**src/rtl/ebr_pkg.sv**
```systemverilog
// Shared types and constants for the EBR burst reader.
package ebr_pkg;

  localparam int MAX_SKID = 4;

  typedef enum logic [1:0] {
    IDLE  = 2'd0,
    ISSUE = 2'd1,
    DRAIN = 2'd2
  } state_e;

endpackage

```
**src/rtl/ebr_reader_fifo.sv**
```systemverilog
// Small circular FIFO that buffers RAM read data ahead of the output register.
module ebr_reader_fifo #(
  parameter int WIDTH      = 8,
  parameter int DEPTH_FIFO = 4,
  localparam int PW = (DEPTH_FIFO > 1) ? $clog2(DEPTH_FIFO) : 1,
  localparam int CW = $clog2(DEPTH_FIFO + 1)
) (
  input  logic             gclk,
  input  logic             grst_n,
  input  logic             push,
  input  logic [WIDTH-1:0] din,
  input  logic             pop,
  output logic [WIDTH-1:0] dout,
  output logic             full,
  output logic             empty
);

  logic [WIDTH-1:0] mem_q [DEPTH_FIFO];
  logic [PW-1:0]    wptr_q, wptr_d, rptr_q, rptr_d;
  logic [CW-1:0]    cnt_q, cnt_d;

  function automatic logic [PW-1:0] nxt(input logic [PW-1:0] p);
    return (p == PW'(DEPTH_FIFO - 1)) ? '0 : p + PW'(1);
  endfunction

  always_comb begin
    wptr_d = push ? nxt(wptr_q) : wptr_q;
    rptr_d = pop  ? nxt(rptr_q) : rptr_q;
    cnt_d  = cnt_q;
    if (push && !pop)      cnt_d = cnt_q + CW'(1);
    else if (pop && !push) cnt_d = cnt_q - CW'(1);
  end

  always_ff @(posedge gclk or negedge grst_n) begin
    if (!grst_n) begin
      wptr_q <= '0;
      rptr_q <= '0;
      cnt_q  <= '0;
    end else begin
      wptr_q <= wptr_d;
      rptr_q <= rptr_d;
      cnt_q  <= cnt_d;
    end
  end

  // Storage needs no reset: the pointers define what is valid.
  always_ff @(posedge gclk) begin
    if (push) mem_q[wptr_q] <= din;
  end

  assign dout  = mem_q[rptr_q];
  assign full  = (cnt_q == CW'(DEPTH_FIFO));
  assign empty = (cnt_q == '0);

endmodule

```
**src/rtl/ebr_reader.sv**
```systemverilog
// Burst reader: turns (addr, len) commands into RAM reads and streams the data out in order.
module ebr_reader
  import ebr_pkg::*;
#(
  parameter int WIDTH           = 8,
  parameter int DEPTH           = 1024,
  parameter int MAX_OUTSTANDING = MAX_SKID,
  localparam int AW = $clog2(DEPTH),
  localparam int LW = AW + 1
) (
  input  logic             i_clock,
  input  logic             i_reset_n,
  input  logic [AW-1:0]    i_cmd_addr,
  input  logic [LW-1:0]    i_cmd_len,
  input  logic             i_cmd_valid,
  output logic             o_cmd_ready,
  output logic [AW-1:0]    o_ram_addr,
  output logic             o_ram_addr_valid,
  input  logic             i_ram_addr_ready,
  input  logic [WIDTH-1:0] i_ram_data,
  input  logic             i_ram_valid,
  output logic             o_ram_ready,
  output logic [WIDTH-1:0] o_data,
  output logic             o_valid,
  input  logic             i_ready,
  output logic             o_last,
  output logic             o_busy,
  output logic             o_done
);

  localparam int OW = $clog2(MAX_OUTSTANDING + 1);

  state_e           state_q, state_d;
  logic             rst_sync_q;
  logic [AW-1:0]    addr_q, addr_d;
  logic [LW-1:0]    rem_q, rem_d;
  logic [LW-1:0]    len_q, len_d;
  logic [LW-1:0]    idx_q, idx_d;
  logic [OW-1:0]    outst_q, outst_d;
  logic [WIDTH-1:0] data_q, data_d;
  logic             valid_q, valid_d;
  logic             last_q, last_d;
  logic             done_q, done_d;

  logic             addr_hs, out_hs, ram_hs, load;
  logic             fifo_push, fifo_pop, fifo_full, fifo_empty;
  logic [WIDTH-1:0] fifo_dout;

  // Release is held back one edge so the command port opens on a clean cycle.
  always_ff @(posedge i_clock or negedge i_reset_n) begin
    if (!i_reset_n) rst_sync_q <= 1'b0;
    else            rst_sync_q <= 1'b1;
  end

  assign o_cmd_ready      = (state_q == IDLE) && rst_sync_q;
  assign o_ram_addr_valid = (state_q == ISSUE) && (outst_q != OW'(MAX_OUTSTANDING));
  assign o_ram_ready      = (state_q != IDLE) && !fifo_full;
  assign o_ram_addr       = addr_q;
  assign o_data           = data_q;
  assign o_valid          = valid_q;
  assign o_last           = last_q;
  assign o_busy           = (state_q != IDLE);
  assign o_done           = done_q;

  assign addr_hs = o_ram_addr_valid && i_ram_addr_ready;
  assign out_hs  = valid_q && i_ready;
  assign ram_hs  = i_ram_valid && o_ram_ready;

  always_comb begin
    state_d   = state_q;
    addr_d    = addr_q;
    rem_d     = rem_q;
    len_d     = len_q;
    idx_d     = idx_q;
    outst_d   = outst_q;
    data_d    = data_q;
    valid_d   = valid_q;
    last_d    = last_q;
    done_d    = 1'b0;
    fifo_push = 1'b0;
    fifo_pop  = 1'b0;
    load      = 1'b0;

    unique case (state_q)
      IDLE: begin
        if (o_cmd_ready && i_cmd_valid && (i_cmd_len != '0)) begin
          state_d = ISSUE;
          addr_d  = i_cmd_addr;
          rem_d   = i_cmd_len;
          len_d   = i_cmd_len;
          idx_d   = '0;
        end
      end
      ISSUE: begin
        if (addr_hs) begin
          addr_d = (addr_q == AW'(DEPTH - 1)) ? '0 : addr_q + AW'(1);
          rem_d  = rem_q - LW'(1);
          if (rem_q == LW'(1)) state_d = DRAIN;
        end
      end
      DRAIN: begin
        if (out_hs && last_q) begin
          state_d = IDLE;
          done_d  = 1'b1;
        end
      end
      default: state_d = IDLE;
    endcase

    // Output register refills from the FIFO head, or straight from the RAM
    // when the FIFO is empty so the first word costs only one cycle.
    if (out_hs) begin
      valid_d = 1'b0;
      last_d  = 1'b0;
    end
    load = (!valid_q || i_ready) && (!fifo_empty || ram_hs);
    if (load) begin
      valid_d = 1'b1;
      idx_d   = idx_q + LW'(1);
      last_d  = (idx_q == len_q - LW'(1));
      if (!fifo_empty) begin
        data_d    = fifo_dout;
        fifo_pop  = 1'b1;
        fifo_push = ram_hs;
      end else begin
        data_d    = i_ram_data;
      end
    end else begin
      fifo_push = ram_hs;
    end

    // Words in flight: issued to the RAM but not yet taken by the consumer.
    if (addr_hs && !out_hs)      outst_d = outst_q + OW'(1);
    else if (out_hs && !addr_hs) outst_d = outst_q - OW'(1);
  end

  always_ff @(posedge i_clock or negedge i_reset_n) begin
    if (!i_reset_n) begin
      state_q <= IDLE;
      addr_q  <= '0;
      rem_q   <= '0;
      len_q   <= '0;
      idx_q   <= '0;
      outst_q <= '0;
      data_q  <= '0;
      valid_q <= 1'b0;
      last_q  <= 1'b0;
      done_q  <= 1'b0;
    end else begin
      state_q <= state_d;
      addr_q  <= addr_d;
      rem_q   <= rem_d;
      len_q   <= len_d;
      idx_q   <= idx_d;
      outst_q <= outst_d;
      data_q  <= data_d;
      valid_q <= valid_d;
      last_q  <= last_d;
      done_q  <= done_d;
    end
  end

  ebr_reader_fifo #(
    .WIDTH      (WIDTH),
    .DEPTH_FIFO (MAX_OUTSTANDING)
  ) u_fifo (
    .gclk   (i_clock),
    .grst_n (i_reset_n),
    .push   (fifo_push),
    .din    (i_ram_data),
    .pop    (fifo_pop),
    .dout   (fifo_dout),
    .full   (fifo_full),
    .empty  (fifo_empty)
  );

endmodule

```
**config.mk**
```make
export PLATFORM = asap7
export DESIGN_NAME = ebr_reader
export DESIGN_NICKNAME = d
export VERILOG_FILES = /design/src/rtl/ebr_pkg.sv /design/src/rtl/ebr_reader_fifo.sv /design/src/rtl/ebr_reader.sv
export SDC_FILE = /design/constraint.sdc
export NUM_CORES = 1
export LEC_CHECK = 0
export BUFFER_PORTS_ARGS = -buffer_cell BUFx4_ASAP7_75t_R
export CORE_MARGIN = 1
export CORE_UTILIZATION = 45
export CORNER = BC
export DETAILED_ROUTE_END_ITERATION = 10
export PLACE_DENSITY = 0.74
export SLEW_MARGIN = 20
export SYNTH_ARGS = -nofsm -noshare
export SYNTH_HDL_FRONTEND = slang
export SYNTH_HIERARCHICAL = 1
export SYNTH_MINIMUM_KEEP_SIZE = 0
export SYNTH_SLANG_ARGS = --single-unit
```
**constraint.sdc**
```tcl
# times in ps, capacitances in fF
create_clock -name i_clock -period 650 [get_ports i_clock]
set_input_delay 130 -clock i_clock [delete_from_list [all_inputs] [get_ports i_clock]]
set_output_delay 130 -clock i_clock [all_outputs]
set_load 10 [all_outputs]
```
==> results of run 1 <==
[Yosys cell counts (2+ instances only)]
cell type	n	area, sq um
AND2x2	13	1.14
AND3x1	24	2.10
AND4x1	14	1.43
AND5x1	2	0.233
AO21x1	75	6.56
AO21x2	9	0.919
AO221x1	2	0.292
AO32x1	10	1.17
AOI211x1	3	0.525
AOI21x1	16	1.87
AOI22x1	8	1.17
BUFx12f	5	1.31
BUFx2	17	1.24
BUFx3	4	0.350
BUFx6f	7	1.02
DFFASRHQNx1	67	25.4
DFFHQNx1	32	9.33
INVx1	81	3.54
NAND2x1	29	2.54
NOR2x1	63	5.51
OA211x2	20	2.33
OA21x2	15	1.53
OA33x2	2	0.292
OAI21x1	10	1.17
OAI22x1	6	0.875
OR2x2	10	0.875
OR3x1	11	0.962
OR4x1	5	0.510
OR5x1	5	0.583
TIEHIx1	2	0.0875
XNOR2x2	14	2.25
XOR2x2	7	1.12
[worst paths after layout]
check / endpoint / slack (ps) / cells past startpoint
worst min register to register: o_data[0] / 40 / 1
worst max-delay path: o_ram_addr_valid / 249 / 3
worst min-delay path: o_data[0] / 40 / 1
worst max register to register: rem_q[0] / 310 / 5
min in group asynchronous: rem_q[10] / 92 / 1
max in group asynchronous: o_ram_addr[5] / 511 / 1
[routing by layer]
layer / track usage, % / up-vias / part of all wire (%)
M7: 0 / - / 0
M6: 0 / 0 / 0
M5: 2.48 / 0 / 3.6
M4: 2.05 / 67 / 8.7
M3: 16.1 / 356 / 50
M2: 18.0 / 3155 / 37
M1: - / 2166 / -
[metrics by stage]
step | cell area [sq um] | hold slack (ps)
4_1_cts | 91.8 | 39.5
2_1_floorplan | 84.7 | 37.1
3_5_place_dp | 89.5 | 39.1
5_1_grt | 91.8 | 40.5
6_report | 91.8 | 39.8
3_3_place_gp | 89.5 | 38.6
[worst max-delay path, stage by stage (launching register included)]
cell	delay (ps)
DFFASRHQNx1	87
INVx2	42
OA211x2	54
BUFx4	33
[registers in the layout (all words and copies together), names as in the netlist, 2 cells and up]
signal         count
idx_q             11
len_q             11
o_data             8
o_ram_addr        10
outst_q            3
rem_q             11
state_q            2
u_fifo/cnt_q       3
u_fifo/mem_q      32
u_fifo/rptr_q      2
u_fifo/wptr_q      2
[power by group through the flow]
stage	Combinational (mW)	Clock (mW)	Sequential, mW
finish	0.559	0.130	0.465
floorplan	0.531	0	0.442
CTS	0.559	0.132	0.465
global route	0.582	0.139	0.473
global placement	0.551	0	0.471
detailed placement	0.558	0	0.473
[final cells by class]
class	instances	area share [%]
clock buffer	10	1.10
clock inverter	6	1.35
inverter	82	3.92
multi-input combinational	382	42.9
sequential	99	37.8
tap	98	3.11
tie	68	3.24
timing repair buffer	59	6.56
[logic make-up after synthesis]
kind of cell               after synthesis
AOI/OAI and AO/OA                      180
and+or+nand+nor                        179
xor gates and xnor gates                22
buffers and inverters                  116
DFF                                     99
adders and majority gates                1
other                                    2
==> flow_metrics.py, run 1 <==
metrics = {
    "sta": {
        "relSlewSlack_pct": 31.1,
        "hold_violations": 0,
        "setup-tns-final_ps": 0,
        "timing.fmax_mhz": 2500,
        "fin_crit_ps": 401,
        "final-setup-viol-count": 0,
        "maxSlewViolCount": 0,
        "period_share_pct": 61.6,
        "skew_ps": 5.06,
        "worstMarginPinSlew_ps": 221,
        "setup_slack_ps": 249,
        "grt_setup_unrepaired": "no",
    },
    "clock_network": {
        "cts_buffers": 9,
        "clockRootBuffer": "BUFx4",
        "clock_latency_ps": 52,
        "ctsHoldBuffers": 0,
        "clock_path_buffers": 2,
        "cts_tree": "done",
        "clkTransAtPathRegs_ps": 23,
        "post-cts-setup-buffers": 0,
        "cts_sinks": 99,
        "htreeDepth": 3,
        "cts_resized": 0,
    },
    "synth": {
        "synth_area_sq_um": 81.8,
        "synth_compound_area_share_pct": 23.7,
        "yosysSeqAreaShare_pct": 42.5,
        "yosys.area_share.simple_pct": 19.8,
        "synth_xor_area_share_pct": 4.33,
        "postSynth.asyncResetShare_pct": 67.7,
        "synth_comb_area_leader": "compound AO/OA/AOI/OAI gates",
        "synthDistinctLibCells": 43,
        "yosys_register_bits": 99,
        "syn_inst": 599,
        "synth_ff_type": "DFFASRHQNx1",
        "synth.avg_cell_area_sq_um": 0.137,
        "synthAdderAreaFrac_pct": 0.250,
        "yosysWarnings": 33,
    },
    "global_route": {
        "grt_pass1_wl_microns": 2530,
        "grt_usage_pct": 7.89,
        "grt_pass1_vias": 5351,
        "grt_max_degree": 68,
        "globalRouteOverflowTotal": 0,
    },
    "job": {
        "cap_violations": 0,
    },
    "power": {
        "finalPower_mw": 1.15,
        "power.leakage_nw": 49.2,
        "p_sw_share_pct": 41.0,
        "power_density_nw_per_um2": 12600,
        "pwr-share-clk_pct": 11.3,
        "p_int_mw": 0.681,
        "peakVddDrop_mv": 2.45,
        "combPwrFrac_pct": 48.4,
        "seqPwrFrac_pct": 40.3,
        "power.switching_mw": 0.473,
    },
    "status": {
        "status": "finished, final reports clean",
    },
    "critical_path": {
        "crit_start": "state_q[0]",
        "cp_max_fo": 16,
        "timing.rr.start": "state_q[0]",
        "cp.required_ps": 520,
        "path_class": "flop to output port",
        "cp-end-kind": "output port",
        "worstPathArrival_ps": 271,
        "critPathLaunchType": "flop",
    },
    "floorplanning": {
        "core_area_sq_um": 178,
        "start_util_pct": 46.0,
        "die_w_microns": 15.5,
        "die_h_microns": 15.5,
        "dieArea_sq_um": 240,
        "ioPinCount": 60,
        "num_rows": 49,
    },
    "placement": {
        "dp_hpwl_microns": 1110,
        "port_buffers": 59,
        "dpl.cell_count": 788,
        "place_ws_ps": 271,
        "routabilityCongestion": 0.570,
    },
    "finish": {
        "n_fill_cell": 883,
        "layout_commonest_cell": "INVx1",
        "nets": 737,
        "regArea_sq_um": 34.7,
        "instances_no_fill": 804,
        "final_util_pct": 51.6,
        "layout_common_cells": "INVx1, AO21x1, BUFx4, TIEHIx1, DFFASRHQNx1",
        "multi_input_area_sq_um": 39.3,
        "syn_to_final_growth_pct": 12.2,
        "diodes": 0,
        "drive_gt1_share_pct": 24.4,
    },
    "route": {
        "vias_per_cell": 7.14,
        "m3_length_microns": 775,
        "drt_first_pass_iters": 3,
        "drtIter0Drc": 170,
        "drc": 0,
        "drt-m2-wl_microns": 572,
        "drt_wl_total_microns": 1540,
        "wl_m4_microns": 134,
        "detail_route.wl_per_cell_microns": 1.91,
        "num_vias": 5744,
        "final_antenna_net_count": 0,
    },
    "worst_hold_path": {
        "hold_class": "flop to flop",
        "min-delay-start": "o_data[0]",
    },
}
Note: power is estimated with default switching activity, not from simulation.
==> run 2: changes to the inputs <==
==> constraint.sdc (replaced) <==
# times in ps, capacitances in fF
create_clock -name i_clock -period 390 [get_ports i_clock]
set_input_delay 78 -clock i_clock [delete_from_list [all_inputs] [get_ports i_clock]]
set_output_delay 78 -clock i_clock [all_outputs]
set_load 10 [all_outputs]
==> run 2 against run 1 <==
Against the previous run:
- critical path type unchanged
- power is 69% higher
- sequential share of layout area shrank 0.30 points
- critical endpoint unchanged
- utilization is 0.42 points higher
- clock-buffer cell count is 1 lower
==> flow_metrics.py, run 2 (synthesis results as in run 1) <==
metrics = {
    "sta": {
        "maxSlewViolCount": 0,
        "period_share_pct": 78.1,
        "setup-tns-final_ps": 0,
        "timing.fmax_mhz": 3280,
        "fin_crit_ps": 305,
        "final-setup-viol-count": 0,
        "worstMarginPinSlew_ps": 216,
        "relSlewSlack_pct": 32.4,
        "skew_ps": 4.67,
        "grt_setup_unrepaired": "no",
        "hold_violations": 0,
    },
    "route": {
        "drc": 0,
        "drt-m2-wl_microns": 597,
        "drt_first_pass_iters": 4,
        "drt_wl_total_microns": 1570,
        "wl_m4_microns": 120,
        "drtIter0Drc": 173,
        "vias_per_cell": 7.02,
        "num_vias": 5670,
        "m3_length_microns": 803,
        "final_antenna_net_count": 0,
        "routed.top_layer": "M5",
        "detail_route.wl_per_cell_microns": 1.95,
    },
    "critical_path": {
        "worstPathArrival_ps": 227,
        "cp_max_fo": 15,
        "path_class": "flop to output port",
        "critPathLaunchType": "flop",
        "cp-end-kind": "output port",
        "cp.required_ps": 312,
    },
    "finish": {
        "largest_register_ffs": 32,
        "syn_to_final_growth_pct": 13.1,
        "instances_no_fill": 808,
        "design_area_sq_um": 92.5,
        "layout_commonest_cell": "INVx1",
        "drive_gt1_share_pct": 24.8,
        "layout_common_cells": "INVx1, AO21x1, BUFx4, TIEHIx1, DFFASRHQNx1",
        "diodes": 0,
        "nets": 741,
        "n_fill_cell": 893,
        "regArea_sq_um": 34.7,
        "top_register": "u_fifo/mem_q",
        "multi_input_area_sq_um": 39.3,
    },
    "clock_network": {
        "clock_latency_ps": 52,
        "cts_tree": "done",
        "clkTransAtPathRegs_ps": 25,
        "cts_buffers": 9,
        "post-cts-setup-buffers": 0,
        "ctsHoldBuffers": 0,
        "cts_sinks": 99,
        "clockRootBuffer": "BUFx4",
        "htreeDepth": 3,
        "clock_path_buffers": 2,
        "cts_resized": 0,
    },
    "placement": {
        "port_buffers": 59,
        "place_area_sq_um": 89.9,
        "dpl.cell_count": 792,
        "routabilityCongestion": 0.579,
        "dp_hpwl_microns": 1140,
    },
    "floorplanning": {
        "die_w_microns": 15.5,
        "start_util_pct": 46.0,
        "num_rows": 49,
        "ioPinCount": 60,
        "core_area_sq_um": 178,
        "dieArea_sq_um": 240,
        "die_h_microns": 15.5,
    },
    "global_route": {
        "grt_pass1_wl_microns": 2560,
        "grt_pass1_vias": 5310,
        "globalRouteOverflowTotal": 0,
        "grt_max_degree": 68,
        "grt_usage_pct": 8.07,
    },
    "power": {
        "power_density_nw_per_um2": 21100,
        "power.leakage_nw": 49.9,
        "peakVddDrop_mv": 4.54,
    },
    "worst_hold_path": {
        "hold_class": "input pin to asynchronous set/reset pin",
    },
    "status": {
        "status": "finished, final reports clean",
    },
    "job": {
        "cap_violations": 0,
    },
}
==> run 2: cell types whose count changed in the layout (fill, tap and decap cells not counted), sizes merged <==
cell	delta
BUF	+3
CKINVDC	+1
==> run 2: power by group <==
part	internal (mW)	leakage, nW	switching (mW)
clock network	0.0780	1.50	0.161
logic	0.461	35.6	0.495
registers	0.598	12.8	0.154
total	1.14	49.9	0.810
==> run 2: final timing paths <==
check | startpoint | endpoint | slack [ps] | depth (start not counted)
setup / recovery | state_q[0] | o_ram_addr_valid | 85 | 3
min in group i_clock | rem_q[7] | rem_q[7] | 40 | 1
hold reg to reg | rem_q[7] | rem_q[7] | 40 | 1
max in group asynchronous | i_reset_n | outst_q[1] | 286 | 1
hold / removal | i_reset_n | len_q[10] | 32 | 1
setup reg to reg | state_q[0] | rem_q[0] | 102 | 5
==> run 2: critical path, stage by stage, from the launching register on <==
cell         delay (ps)
DFFASRHQNx1          89
INVx2                11
OA211x2              40
BUFx4                32
==> run 2: layout make-up <==
cell class / instances / share of cell area [%]
multi-input combinational: 382 / 42.5
sequential: 99 / 37.5
timing repair buffer: 63 / 6.89
inverter: 82 / 3.89
tie: 68 / 3.22
tap: 98 / 3.09
clock inverter: 7 / 1.86
clock buffer: 9 / 0.993
==> run 2: per-layer routing <==
layer	vias to the layer above	track usage [%]
M7	-	0
M6	0	0
M5	0	2.51
M4	62	1.88
M3	331	16.5
M2	3103	18.5
M1	2174	-
==> run 2: per-stage QoR <==
step | hold slack, ps | total power, mW | setup slack (ps) | util (%)
after floorplan | 37.1 | 1.62 | 141 | -
after global placement | 38.4 | 1.70 | 75.1 | 50.5
after detailed placement | 39.2 | 1.72 | 71.1 | 50.5
after CTS | 39.6 | 1.95 | 86.5 | 52.0
after global routing | 37.4 | 2.01 | 79.7 | 52.0
final | 31.6 | 1.95 | 85.5 | 52.0
